<file path="config.mk">
export PLATFORM = asap7
export DESIGN_NAME = mips32_mem_arb
export DESIGN_NICKNAME = d
export VERILOG_FILES = /design/src/rtl/mips32_mem_arb.sv
export SDC_FILE = /design/constraint.sdc
export NUM_CORES = 1
export LEC_CHECK = 0
export ABC_CLOCK_PERIOD_IN_PS = 250
export BUFFER_PORTS_ARGS = -buffer_cell BUFx2_ASAP7_75t_R
export CORE_MARGIN = 1
export CORE_UTILIZATION = 45
export CORNER = BC
export CTS_CLUSTER_SIZE = 24
export DETAILED_ROUTE_END_ITERATION = 8
export PLACE_DENSITY_LB_ADDON = 0.05
export SLEW_MARGIN = 20
export SYNTH_ARGS = -nofsm -noshare
export SYNTH_HDL_FRONTEND = slang
export SYNTH_SLANG_ARGS = --single-unit
export TNS_END_PERCENT = 100
</file>
<file path="constraint.sdc">
# times in ps, capacitances in fF
create_clock -name clk_1 -period 250 [get_ports clk_1]
set_input_delay 12.5 -clock clk_1 [delete_from_list [all_inputs] [get_ports clk_1]]
set_output_delay 12.5 -clock clk_1 [all_outputs]
set_load 10 [all_outputs]
</file>
<file path="src/rtl/mips32_mem_arb.sv">
// Single-port memory arbiter between instruction fetch (IF) and load/store (DM).
// One access at a time; reads hold the memory for MEM_LAT cycles and the data is
// steered back to the port that owns the access.
// Optional feature: define MIPS32_ARB_FAIR_EN to add the IF anti-starvation counter.
//
// state | meaning
// IDLE  | arbitrate between pending requests
// GRANT | memory strobe issued, grant pulse to the winner
// WAIT  | read latency in progress (absent when MEM_LAT = 1)
// RESP  | read data valid for the owner; arbitrates for the next access
module mips32_mem_arb #(
    parameter int AW         = 9,
    parameter int DW         = 32,
    parameter int MEM_LAT    = 2,
    parameter int STARVE_MAX = 3
) (
    input  logic          clk_1,
    input  logic          rst,
    input  logic          halt,
    input  logic          if_req,
    input  logic [AW-1:0] if_addr,
    output logic          if_gnt,
    output logic          if_rvalid,
    output logic [DW-1:0] if_rdata,
    input  logic          dm_req,
    input  logic          dm_we,
    input  logic [AW-1:0] dm_addr,
    input  logic [DW-1:0] dm_wdata,
    output logic          dm_gnt,
    output logic          dm_rvalid,
    output logic [DW-1:0] dm_rdata,
    output logic          mem_en,
    output logic          mem_we,
    output logic [AW-1:0] mem_addr,
    output logic [DW-1:0] mem_wdata,
    input  logic [DW-1:0] mem_rdata,
    output logic          busy
);

    typedef enum logic [1:0] {IDLE, GRANT, WAIT, RESP} state_t;

    // WAIT lasts MEM_LAT-1 cycles: down-counter loaded with MEM_LAT-2, exits at zero.
    localparam logic [2:0] LAT_LOAD = 3'((MEM_LAT > 1) ? (MEM_LAT - 2) : 0);

    state_t        state_q, state_d;
    logic [2:0]    lat_q, lat_d;
    logic          owner_q;       // 1 = DM owns the current access
    logic          we_q;
    logic [AW-1:0] addr_q;
    logic [DW-1:0] wdata_q;

    logic arb_ok, req_if_e, req_dm_e, take, if_turn, pick_dm;

`ifdef MIPS32_ARB_FAIR_EN
    localparam int SW = $clog2(STARVE_MAX + 1);
    logic [SW-1:0] starve_q;

    // Count DM grants that bypass a waiting IF; any IF grant restarts the count.
    always_ff @(posedge clk_1 or negedge rst) begin
        if (!rst) begin
            starve_q <= '0;
        end else if (take) begin
            if (!pick_dm)
                starve_q <= '0;
            else if (if_req && (starve_q != SW'(STARVE_MAX)))
                starve_q <= starve_q + 1'b1;
        end
    end

    assign if_turn = req_if_e && req_dm_e && (starve_q == SW'(STARVE_MAX));
`else
    assign if_turn = 1'b0;
`endif

    // In RESP the owner's request line belongs to the access just finished, so it is masked.
    assign arb_ok   = (state_q == IDLE) || (state_q == RESP);
    assign req_if_e = if_req && !((state_q == RESP) && !owner_q);
    assign req_dm_e = dm_req && !((state_q == RESP) && owner_q);
    assign take     = arb_ok && !halt && (req_if_e || req_dm_e);
    assign pick_dm  = req_dm_e && !if_turn;

    // Next-state and latency counter.
    always_comb begin
        state_d = state_q;
        lat_d   = lat_q;
        case (state_q)
            IDLE: begin
                if (take) state_d = GRANT;
            end
            GRANT: begin
                if (we_q) begin
                    state_d = IDLE;
                end else if (MEM_LAT == 1) begin
                    state_d = RESP;
                end else begin
                    state_d = WAIT;
                    lat_d   = LAT_LOAD;
                end
            end
            WAIT: begin
                if (lat_q == 3'd0) state_d = RESP;
                else               lat_d   = lat_q - 3'd1;
            end
            RESP: begin
                state_d = take ? GRANT : IDLE;
            end
            default: state_d = IDLE;
        endcase
    end

    // State register and latched access of the winning port.
    always_ff @(posedge clk_1 or negedge rst) begin
        if (!rst) begin
            state_q <= IDLE;
            lat_q   <= '0;
            owner_q <= 1'b0;
            we_q    <= 1'b0;
            addr_q  <= '0;
            wdata_q <= '0;
        end else begin
            state_q <= state_d;
            lat_q   <= lat_d;
            if (take) begin
                owner_q <= pick_dm;
                we_q    <= pick_dm && dm_we;
                addr_q  <= pick_dm ? dm_addr : if_addr;
                wdata_q <= pick_dm ? dm_wdata : '0;
            end
        end
    end

    assign mem_en    = (state_q == GRANT);
    assign mem_we    = mem_en && we_q;
    assign mem_addr  = addr_q;
    assign mem_wdata = wdata_q;
    assign if_gnt    = mem_en && !owner_q;
    assign dm_gnt    = mem_en && owner_q;
    assign if_rvalid = (state_q == RESP) && !owner_q;
    assign dm_rvalid = (state_q == RESP) && owner_q;
    assign if_rdata  = mem_rdata;
    assign dm_rdata  = mem_rdata;
    assign busy      = (state_q != IDLE);

endmodule
</file>
# After elaboration in Yosys (flattened, before gate mapping)
# Cells that the tools add are included.
# W data, S select, Z words.
# word_totals
input_bits	88
memories	0
latch_bits	0
output_inout_bits	112
ff_bits	48
ram_bits	0
rom_bits	0
# op_classes
n_mul	0
shifts	0
eq_ne	7
mux	10
bitwise_logic	0
div	0
order_cmp	0
add_sub_neg	1
n_reduce_logical	22
# ops
cell	count
$mux W32	1
$logic_and A1 B1 Y1	10
$mux W9	1
$ne A2 B2 Y1 const B	4
$pmux W2 S4	1
$mux W2	3
$mux W3	2
$pmux W3 S2	1
$eq A2 B2 Y1 const B	2
$logic_not A1 Y1	4
$reduce_bool A2 Y1	2
$logic_not A3 Y1	1
$reduce_and A3 Y1	1
$sub A3 B1 Y3 const B	1
$eq A2 B1 Y1 const B	1
$logic_not A2 Y1	1
$logic_or A1 B1 Y1	2
$reduce_and A2 Y1	1
$mux W1	1

# Depth between registers and ports, before layout
# Gate-level depths: netlist (run 1).
# depth
depth_word	8
ltp_mapped	7
depth_no_buf	4

# Worst setup path after synthesis (run 1)
# Ideal clock, no wire load.
# synth_timing
path_kind	flip-flop to flip-flop
from	reg state_q[1]
to	reg wdata_q[0] (netlist: mem_wdata[0])
period_less_slack_ps	196.5
path_slack_ps	53.5
path_stages_with_launch	7
t_arrival_ps	181.7
required_time_ps	235.2
n_path_buf	2
cell_sequence	DFFASRHQNx1 -> BUFx3 -> NOR2x1 -> AND2x2 -> OA211x2 -> BUFx2 -> AO22x2
# synth_via
elab_chain_len	6
# synth_lines
element	line_no	source
from (decl)	45	state_t state_q, state_d;
from (signal assigned)	121	state_q <= state_d;
$eq A2 B2 Y1	--	
$logic_and A1 B1 Y1	--	
named net if_rvalid	23	output logic if_rvalid,
$logic_not A1 Y1	77	assign req_if_e = if_req && !((state_q == RESP) && !owner_q);
$logic_and A1 B1 Y1	77	
$logic_or A1 B1 Y1	79	assign take = arb_ok && !halt && (req_if_e || req_dm_e);
$logic_and A1 B1 Y1	79	
to (signal assigned)	127	wdata_q <= pick_dm ? dm_wdata : '0;
to (decl)	50	logic [DW-1:0] wdata_q;
# The timed path passes the listed nets, and every way through them passes these cells.
# A chain may end at the register's enable or synchronous reset.

# Worst setup path in the final report (run 1)
# layout_timing
from	reg state_q[1]
to	reg addr_q[5] (netlist: mem_addr[5])
# layout_via
elab_chain_len	6
# layout_lines
element	line_no	source
$eq A2 B2 Y1	76, 77, 78	
$logic_and A1 B1 Y1, on equally long branches	77, 78	
$logic_not A1 Y1, on equally long branches	77, 78	
$logic_and A1 B1 Y1, on equally long branches	77, 78	
$logic_or A1 B1 Y1	79	
$logic_and A1 B1 Y1	79	
to (signal assigned)	126	addr_q <= pick_dm ? dm_addr : if_addr;
to (decl)	49	logic [AW-1:0] addr_q;
# Several ways; a longest one is shown, not always the timed one.

==> results by group, run 1 <==
Run status
  • Run status: completed

Job
  • Maxcap violations: 0

Routing
  • Antenna viol nets, final: 0
  • WL final: 854 µm
  • Routed via count: 3003
  • Detailed Routing Iterations Pass 1: 3
  • Via density: 5.88
  • DRC: 0
  • First-iteration detailed-routing DRC count: 55
  • Wire per inst: 1.67 µm

Logic synthesis
  • Main synth FF type: DFFASRHQNx1
  • Synth top cells by count: BUFx2 (69), INVx1 (49), DFFASRHQNx1 (48), AO22x2 (30), AO21x1 (13)
  • Ys Warns: 1
  • Yosys reg bits: 48
  • Post-synth top area cell: DFFASRHQNx1
  • Top cells by area, synth: DFFASRHQNx1 (46%), BUFx2 (13%), AO22x2 (11%), INVx1 (5.4%), AO211x2 (5.3%)
  • Cell with the most instances after synthesis: BUFx2
  • Top-area cell type share of the netlist area: 46.2%
  • Sequential fraction of the synthesis area: 46.2%
  • FFs w/ async S/R, synth: 100%
  • Post-Syn Area per Cell: 0.142 µm²
  • Post-Synthesis Cells: 278
  • Mapped cell area: 39.4 µm²
  • Number of library cell types mapped by synthesis: 26

Critical path
  • CP Class: reg2reg
  • Largest stage delay, worst path: 50 ps
  • Max FO, Critical Path: 43
  • WP data required: 279 ps
  • CP cell instances: AND2x4, OA211x2, AOI21x1, BUFx3, OA21x2
  • Crit-path slowest cell: DFFASRHQNx1
  • Crit path DAT: 243 ps
  • Worst Setup End Kind: register
  • CP Launch Type: register

Global routing
  • Largest net degree at the start of global routing: 49
  • Global-route wire length before repair: 1360 µm
  • GR Util All Layers: 8.22%
  • Total grt overflow: 0
  • Vias in the first global route: 3046

Timing
  • Period utilisation layout: 85.8%
  • Final hold viol count: 0
  • Min cycle time layout: 214 ps
  • Setup_tns: 0 ps
  • Worst-Margin Slew: 170 ps
  • Final Max Slew Viols: 0
  • Fmax: 4660 MHz
  • RSZ-0062 raised after global routing: false
  • Clock skew: 4.65 ps
  • Relative slew slack: 47.0%
  • Final setup fails: 0

Final layout
  • Post-layout nets: 530
  • Multi-input gate area: 12.9 µm²
  • Filler cells: 500
  • Synth-to-Final Area Change: 31.4%
  • Fraction of layout cells with a size suffix above 1: 58.0%
  • Antenna Cells: 0
  • FF+latch area: 18.2 µm²

Clock network
  • Deepest clock path buffer count: 2
  • Post-CTS Setup Inserts: 0
  • Clk sinks: 48
  • CTS Buf Count: 5
  • Post-CTS sizing: 0
  • Skew-Pair Late Insertion Delay: 42 ps
  • Worst-path clk slew: 34 ps
  • CTS H-tree depth: 2
  • CTS tree: built
  • Root Buffer: BUFx2

Floorplanning
  • Core footprint: 85.3 µm²
  • Starting Density: 46.2%
  • Die area: 129 µm²
  • # rows: 34
  • Die Ht: 11.4 µm
  • Die W: 11.4 µm
  • I/O pin total: 200

Worst hold path
  • Worst hold path type: in2reg

Power
  • Pwr dens: 32500 nW/µm²
  • Peak supply drop: 0.00747 V
  • Final Power: 1.68 mW
  • Leakage: 23.0 nW

Placement
  • Port buffer count: 103
  • HPWL Detailed: 567 µm
  • Gp weighted congestion: 0.503
-- worst max-delay path: cells and delay by family (launching register included) --
family                 cells  cell delay, ps
AO/OA/AOI/OAI              3              84
flip-flops                 1              50
buffers and inverters      1              43
AND/OR/NAND/NOR            1              19
-- state kept, by name, summed over array words and instances (netlist names) --
name	count
lat_q	3
mem_addr	9
mem_wdata	32
state_q	2
we_q	1
owner_q	1
-- path summary, 6_finish.rpt --
path                       startpoint            to  slack [ps]  cells after the start
max in group asynchronous         rst  mem_wdata[6]         205                      2
min                              halt       owner_q           3                      4
max                        state_q[1]   mem_addr[5]          36                      5
min in group asynchronous         rst   mem_addr[6]           4                      2
max reg2reg                state_q[1]   mem_addr[5]          36                      5
min reg2reg                  lat_q[0]      lat_q[0]          42                      1
-- per-layer routing --
| layer | routed length (µm) | global-route usage (%) | share of wire [%] |
|---|---|---|---|
| M4 | 90 | 3.29 | 11 |
| M5 | 73 | 3.84 | 8.5 |
| M6 | 1 | 0.307 | 0.12 |
| M3 | 396 | 16.7 | 46 |
| M7 | 0 | 0 | 0 |
| M2 | 292 | 16.5 | 34 |
-- repair_timing --
action,4_1_cts,5_1_grt
setup endpoints to repair,0,0
hold buffers,79,1
endpoints found under the hold margin,44,1
-- metrics by stage --
stage                     setup WS [ps]  util, %  cells  area, µm²  hold slack [ps]
after floorplan                    53.5        -    325       41.4            -4.40
after global placement             46.0     53.0    423       45.2             25.3
after detailed placement           44.1     53.0    423       45.2             25.3
after CTS                          36.5     60.6    510       51.7             1.22
after global routing               30.0     60.7    511       51.7            0.831
final                              35.6     60.7    511       51.7             2.93
-- layout make-up --
cell class,instances,area share [%]
clock buffer,6,1.04
clock inverter,2,0.338
inverter,49,4.14
multi-input combinational,103,25.0
sequential,48,35.2
tap,68,3.83
tie,48,4.06
timing repair buffer,187,26.5
-- where the power goes --
group / switching, mW / leakage [nW] / internal [mW]
registers: 0.0406 / 5.34 / 0.409
logic: 0.700 / 17.2 / 0.383
clock network: 0.0991 / 0.500 / 0.0517
-- logic make-up after synthesis --
family	synth area share (%)
buf+inv	20.9
compound gates	26.0
flops	46.2
simple gates	6.81
other cells	0.111
-- cell usage in the layout, fill, tap and decap left out, drive strengths merged, types with 4 or more instances in the layout --
| cell | count |
|---|---|
| TIEHI | 48 |
| AO22 | 33 |
| NAND2 | 4 |
| AO211 | 9 |
| AND2 | 5 |
| BUF | 193 |
| DFFASRHQN | 48 |
| OA211 | 4 |
| AO21 | 13 |
| OA21 | 11 |
| INV | 51 |
| AND3 | 12 |
No activity file was read; power rests on OpenSTA's default activity.
==> run 2, diff against run 1 <==
--- a/config.mk
+++ b/config.mk
@@ -5,10 +5,11 @@
 export SDC_FILE = /design/constraint.sdc
 export NUM_CORES = 1
 export LEC_CHECK = 0
+export ABC_AREA = 1
 export ABC_CLOCK_PERIOD_IN_PS = 250
 export BUFFER_PORTS_ARGS = -buffer_cell BUFx2_ASAP7_75t_R
 export CORE_MARGIN = 1
-export CORE_UTILIZATION = 45
+export CORE_UTILIZATION = 46
 export CORNER = BC
 export CTS_CLUSTER_SIZE = 24
 export DETAILED_ROUTE_END_ITERATION = 8
==> run 2 against run 1 <==
Effect of this change:
- clock skew down 1.0 ps
- setup slack worse by 3.9 ps
- clock-buffer cell count is 1 higher
- non-clock buffer count up 18
- cell count grew 12%
- wire length fell by 1.5%
- critical path type unchanged
- largest cell class unchanged
- largest power group unchanged
==> results by group, run 2 <==
Routing
  • Routed via count: 3198
  • WL final: 841 µm
  • DRC: 0
  • Detailed Routing Iterations Pass 1: 4
  • First-iteration detailed-routing DRC count: 59
  • Wire per inst: 1.47 µm
  • Via density: 5.58
  • Antenna viol nets, final: 0

Clock network
  • Worst-path clk slew: 31 ps
  • Deepest clock path buffer count: 2
  • Clk sinks: 48
  • CTS H-tree depth: 2
  • Root Buffer: BUFx2
  • CTS tree: built
  • CTS Buf Count: 5
  • Post-CTS Setup Inserts: 0
  • Skew-Pair Late Insertion Delay: 41 ps

Logic synthesis
  • Synth top cells by count: BUFx2 (73), OAI21x1 (63), INVx1 (57), DFFASRHQNx1 (48), NAND3x1 (34)
  • Mapped cell area: 43.7 µm²
  • Yosys reg bits: 48
  • Sequential fraction of the synthesis area: 41.6%
  • FFs w/ async S/R, synth: 100%
  • Top-area cell type share of the netlist area: 41.6%
  • Number of library cell types mapped by synthesis: 20
  • Top cells by area, synth: DFFASRHQNx1 (42%), OAI21x1 (17%), NAND3x1 (12%), BUFx2 (12%), INVx1 (5.7%)
  • Cell with the most instances after synthesis: BUFx2
  • Post-Syn Area per Cell: 0.136 µm²
  • Ys Warns: 1
  • Main synth FF type: DFFASRHQNx1
  • Post-synth top area cell: DFFASRHQNx1
  • Post-Synthesis Cells: 321

Placement
  • Cell count after placement: 471
  • HPWL Detailed: 606 µm
  • Port buffer count: 103
  • Gp weighted congestion: 0.536

Critical path
  • Cell repeated most along the worst path: OAI21x1
  • Reg2reg start: state_q[0]
  • Worst Setup EP: mem_addr[8]
  • Crit-path leading delay family: flip-flops
  • CP Buf/Inv Count: 2
  • Critical R2R Capture: mem_addr[8]
  • Max FO, Critical Path: 18
  • Worst setup path start: state_q[0]
  • WP data required: 277 ps
  • Cell count along the critical path: 7
  • CP Launch Type: register
  • Worst reg-to-reg path cell count: 7
  • Crit-path slowest cell: DFFASRHQNx1
  • Crit path DAT: 246 ps
  • R2R setup slack: 32 ps
  • Largest stage delay, worst path: 67 ps
  • CP Class: reg2reg
  • Worst Setup End Kind: register
  • CP cell instances: NOR2x2, AOI21x1, BUFx3, NAND2x1, OAI21x1, BUFx2, OAI21x1

Timing
  • Fmax: 4580 MHz
  • Final hold viol count: 0
  • Relative slew slack: 49.6%
  • RSZ-0062 raised after global routing: false
  • Final Max Slew Viols: 0
  • Period utilisation layout: 87.3%
  • Clock skew: 3.62 ps
  • Setup_tns: 0 ps
  • Final setup fails: 0
  • Worst-Margin Slew: 161 ps
  • Min cycle time layout: 218 ps

Power
  • Net Switching: 1.02 mW
  • Switching part of the total power: 55.7%
  • Comb power frac: 62.2%
  • Pwr dens: 31700 nW/µm²
  • Leakage: 25.8 nW
  • Reg power frac: 29.8%
  • Internal: 0.809 mW
  • Peak supply drop: 0.00846 V
  • Clock power share: 8.0%

Worst hold path
  • Worst hold path type: in2reg
  • Min-Delay Path Depth: 6

Floorplanning
  • Core footprint: 91.9 µm²
  • Die Ht: 11.7 µm
  • Die area: 138 µm²
  • I/O pin total: 200
  • Die W: 11.7 µm
  • # rows: 35
  • Starting Density: 47.6%

Final layout
  • Max FFs per register: 32
  • Leading cell type in the layout, fill and taps excluded: BUFx2
  • Fraction of layout cells with a size suffix above 1: 44.7%
  • Antenna Cells: 0
  • Synth-to-Final Area Change: 32.1%
  • Non-filler instance count after layout: 573
  • Filler cells: 527
  • Most frequent cells in the layout: BUFx2 (203), OAI21x1 (63), INVx1 (57)
  • Final Util: 62.9%
  • Post-layout nets: 590

Run status
  • Run status: completed

Global routing
  • Total grt overflow: 0
  • Vias in the first global route: 3192
  • Largest net degree at the start of global routing: 49
  • Global-route wire length before repair: 1370 µm
  • GR Util All Layers: 7.55%

Job
  • Maxcap violations: 0
[run 2: cell count changes after synthesis, moves of 9 or more]
| cell | change |
|---|---|
| OAI21x1 | +60 |
| NAND3x1 | +34 |
| AO22x2 | -30 |
| NAND2x1 | +14 |
| AO21x1 | -12 |
| AND3x1 | -10 |
| OA21x2 | -10 |
| AO211x2 | -9 |
[run 2: how the worst min path moves through the flow]
stage                      start     endpoint  slack (ps)
detailed placement  mem_rdata[0]  dm_rdata[0]          25
finish                dm_addr[0]  mem_addr[0]           1
global route          dm_addr[5]  mem_addr[5]         0.2
global placement    mem_rdata[0]  dm_rdata[0]          25
floorplan                    rst     lat_q[0]          -4
CTS                   dm_addr[8]  mem_addr[8]         0.4
[run 2: layout make-up]
cell class	count	area, µm²	area share (%)
flip-flops and latches	48	18.2	31.5
multi-input cells	136	17.0	29.4
repair buffers	205	15.2	26.3
inverters	58	2.57	4.44
tie cells	48	2.10	3.63
well taps	70	2.04	3.53
clock buffers	7	0.612	1.06
clock inverters	1	0.0875	0.151
[run 2: layer usage]
layer | part of all wire [%] | routed length [µm] | track usage, % | up-vias
M5 | 7.1 | 60 | 3.33 | 21
M4 | 12 | 99 | 3.92 | 121
M3 | 46 | 388 | 15.0 | 173
M7 | 0 | 0 | 0 | -
M6 | 0.24 | 2 | 0.322 | 0
M2 | 34 | 290 | 14.9 | 1637
M1 | - | - | - | 1246
[run 2: repair_timing]
item	in CTS	in global routing
resized for setup	0	0
setup endpoints to repair	0	0
endpoints found under the hold margin	44	0
hold buffers	94	0
[run 2: worst reg2reg max path: stages, from the launching register on]
cell and delay (ps):
DFFASRHQNx1 67, NOR2x2 19, AOI21x1 24, BUFx3 36, NAND2x1 25, OAI21x1 10, BUFx2 16, OAI21x1 8
[run 2: per-stage QoR]
| stage | setup slack (ps) | hold slack (ps) | power [mW] | instance area [µm²] |
|---|---|---|---|---|
| 4_1_cts | 34.0 | 0.402 | 1.84 | 57.8 |
| 5_1_grt | 24.5 | 0.232 | 1.89 | 57.8 |
| 3_3_place_gp | 47.1 | 25.3 | 1.66 | 50.2 |
| 6_report | 31.7 | 1.17 | 1.83 | 57.8 |
| 2_1_floorplan | 32.3 | -4.40 | 1.54 | 45.8 |
| 3_5_place_dp | 42.9 | 25.3 | 1.66 | 50.2 |
[run 2: power by group through the flow]
stage | clock network [mW] | registers, mW | logic (mW)
2_1_floorplan | 0 | 0.537 | 1.01
3_3_place_gp | 0 | 0.555 | 1.10
3_5_place_dp | 0 | 0.555 | 1.11
4_1_cts | 0.148 | 0.546 | 1.15
5_1_grt | 0.156 | 0.554 | 1.18
6_report | 0.146 | 0.545 | 1.14
[run 2: cells by family after synthesis]
logic type / share of synthesized area, %
buffers and inverters: 19.4
AOI/OAI and AO/OA: 18.5
and+or+nand+nor: 20.3
DFF: 41.6
other: 0.100
==> run 3, diff against run 2 <==
--- a/config.mk
+++ b/config.mk
@@ -9,8 +9,9 @@
 export ABC_CLOCK_PERIOD_IN_PS = 250
 export BUFFER_PORTS_ARGS = -buffer_cell BUFx2_ASAP7_75t_R
 export CORE_MARGIN = 1
-export CORE_UTILIZATION = 46
+export CORE_UTILIZATION = 47
 export CORNER = BC
+export CTS_BUF_LIST = BUFx4_ASAP7_75t_R
 export CTS_CLUSTER_SIZE = 24
 export DETAILED_ROUTE_END_ITERATION = 8
 export PLACE_DENSITY_LB_ADDON = 0.05
==> run 3 against run 2 <==
Effect of this change:
- clock power grew 6%
- highest routed layer unchanged
- combinational power is essentially flat
- clock skew is 0.99 ps lower
- largest power group unchanged
==> results by group, run 3 (same netlist as run 2, synthesis figures left out) <==
Worst hold path
  • Worst Hold Path EP: mem_addr[1]
  • Worst hold path type: in2reg
  • Min-Delay Path Depth: 6
  • Worst Hold Launch: dm_addr[1]

Routing
  • Wire per inst: 1.47 µm
  • WL final: 848 µm
  • M2 WL: 283 µm
  • M3 WL: 413 µm
  • First-iteration detailed-routing DRC count: 44
  • Detailed Routing Iterations Pass 1: 4
  • Routed via count: 3248
  • Detail Route M4 WL: 93 µm
  • Via density: 5.65
  • DRC: 0
  • Antenna viol nets, final: 0

Critical path
  • CP Buf/Inv Count: 2
  • Worst reg-to-reg path cell count: 7
  • Largest stage delay, worst path: 66 ps
  • Critical R2R Capture: mem_addr[7]
  • CP cell instances: NOR2x2, AOI21x1, BUFx3, NAND2x1, OAI21x1, BUFx2, OAI21x1
  • Crit-path leading delay family: flip-flops
  • Worst setup path start: state_q[1]
  • Cell repeated most along the worst path: OAI21x1
  • Worst Setup End Kind: register
  • Crit-path slowest cell: DFFASRHQNx1
  • Reg2reg start: state_q[1]
  • CP Class: reg2reg
  • WP data required: 281 ps
  • R2R setup slack: 30 ps
  • Crit path DAT: 250 ps
  • CP Launch Type: register
  • Max FO, Critical Path: 26

Run status
  • Run status: completed

Final layout
  • Post-layout nets: 592
  • Synth-to-Final Area Change: 32.5%
  • Max FFs per register: 32
  • Non-filler instance count after layout: 575
  • Leading cell type in the layout, fill and taps excluded: BUFx2
  • Antenna Cells: 0
  • Multi-input gate area: 17.0 µm²
  • FF+latch area: 18.2 µm²
  • Filler cells: 528
  • Fraction of layout cells with a size suffix above 1: 45.0%
  • Most frequent cells in the layout: BUFx2 (200), OAI21x1 (63), INVx1 (57)

Job
  • Maxcap violations: 0

Floorplanning
  • Die W: 11.6 µm
  • Die area: 136 µm²
  • I/O pin total: 200
  • Core footprint: 90.8 µm²
  • Die Ht: 11.6 µm
  • Starting Density: 48.1%
  • # rows: 35

Global routing
  • Largest net degree at the start of global routing: 49
  • Vias in the first global route: 3174
  • Total grt overflow: 0
  • GR Util All Layers: 7.93%
  • Global-route wire length before repair: 1420 µm

Clock network
  • CTS H-tree depth: 2
  • Root Buffer: BUFx4
  • CTS tree: built
  • Clk sinks: 48
  • CTS Buf Count: 5
  • Worst-path clk slew: 20 ps
  • Deepest clock path buffer count: 2
  • Skew-Pair Late Insertion Delay: 43 ps

Timing
  • Final hold viol count: 0
  • Period utilisation layout: 87.9%
  • Setup_tns: 0 ps
  • Worst-Margin Slew: 163 ps
  • Final setup fails: 0
  • Clock skew: 2.63 ps
  • Relative slew slack: 49.1%
  • RSZ-0062 raised after global routing: false
  • Min cycle time layout: 220 ps
  • Final Max Slew Viols: 0
  • Fmax: 4550 MHz

Placement
  • Port buffer count: 103
  • Cell count after placement: 470
  • Gp weighted congestion: 0.513
  • HPWL Detailed: 606 µm

Power
  • Pwr dens: 31800 nW/µm²
  • Leakage: 25.9 nW
  • Final Power: 1.84 mW
  • Peak supply drop: 0.00785 V
[run 3: changes by cell type in the layout (fill, tap and decap cells not counted)]
cell   change
BUFx4      +6
BUFx8      -1
BUFx2      -3
INVx2      +1
BUFx3      -1
[run 3: layout make-up]
type                            instances  share of cell area [%]
Sequential cell                        48                    31.4
Clock inverter                          2                   0.252
Inverter                               58                    4.43
Clock buffer                            6                    1.06
Tap cell                               70                    3.52
Timing Repair Buffer                  207                    26.4
Multi-Input combinational cell        136                    29.3
Tie cell                               48                    3.62
[run 3: worst min-delay path, stage by stage]
cell and delay [ps]:
BUFx2 10, INVx1 5, NAND2x1 6, OAI21x1 5
BUFx2 12, OAI21x1 6
[run 3: timing repair]
action	CTS	global route
hold buffers	94	3
resized for setup	0	0
setup buffers	0	0
endpoints found under the hold margin	42	6
[run 3: metal layers]
layer	vias up	track usage, %	part of all wire (%)
M4	137	3.49	11
M1	1250	-	-
M7	-	0	0
M6	0	0.188	0.12
M5	14	3.24	6.7
M3	163	16.3	49
M2	1684	15.8	33
[run 3: how the worst max path moves through the flow]
stage / endpoint / cells past startpoint / slack (ps)
after CTS: mem_addr[7] / 7 / 29
after floorplan: we_q / 7 / 32
final: mem_addr[7] / 7 / 30
after detailed placement: mem_addr[7] / 6 / 43
after global routing: mem_addr[7] / 7 / 23
after global placement: mem_addr[7] / 6 / 45
[run 3: metrics by stage]
stage / utilization (%) / hold WS, ps / cell area, µm² / setup WS, ps
2_1_floorplan: - / -4.40 / 45.8 / 32.3
4_1_cts: 63.6 / 0.000226 / 57.7 / 28.7
5_1_grt: 63.8 / 0.740 / 58.0 / 23.1
3_3_place_gp: 55.2 / 25.3 / 50.1 / 44.6
3_5_place_dp: 55.2 / 25.3 / 50.1 / 42.5
6_report: 63.8 / 0.192 / 58.0 / 30.3
[run 3: power breakdown]
| part | leakage, nW | internal [mW] | switching (mW) | total (mW) |
|---|---|---|---|---|
| clock | 0.554 | 0.0615 | 0.0940 | 0.155 |
| sequential | 5.35 | 0.441 | 0.106 | 0.547 |
| combinational | 20.0 | 0.317 | 0.823 | 1.14 |
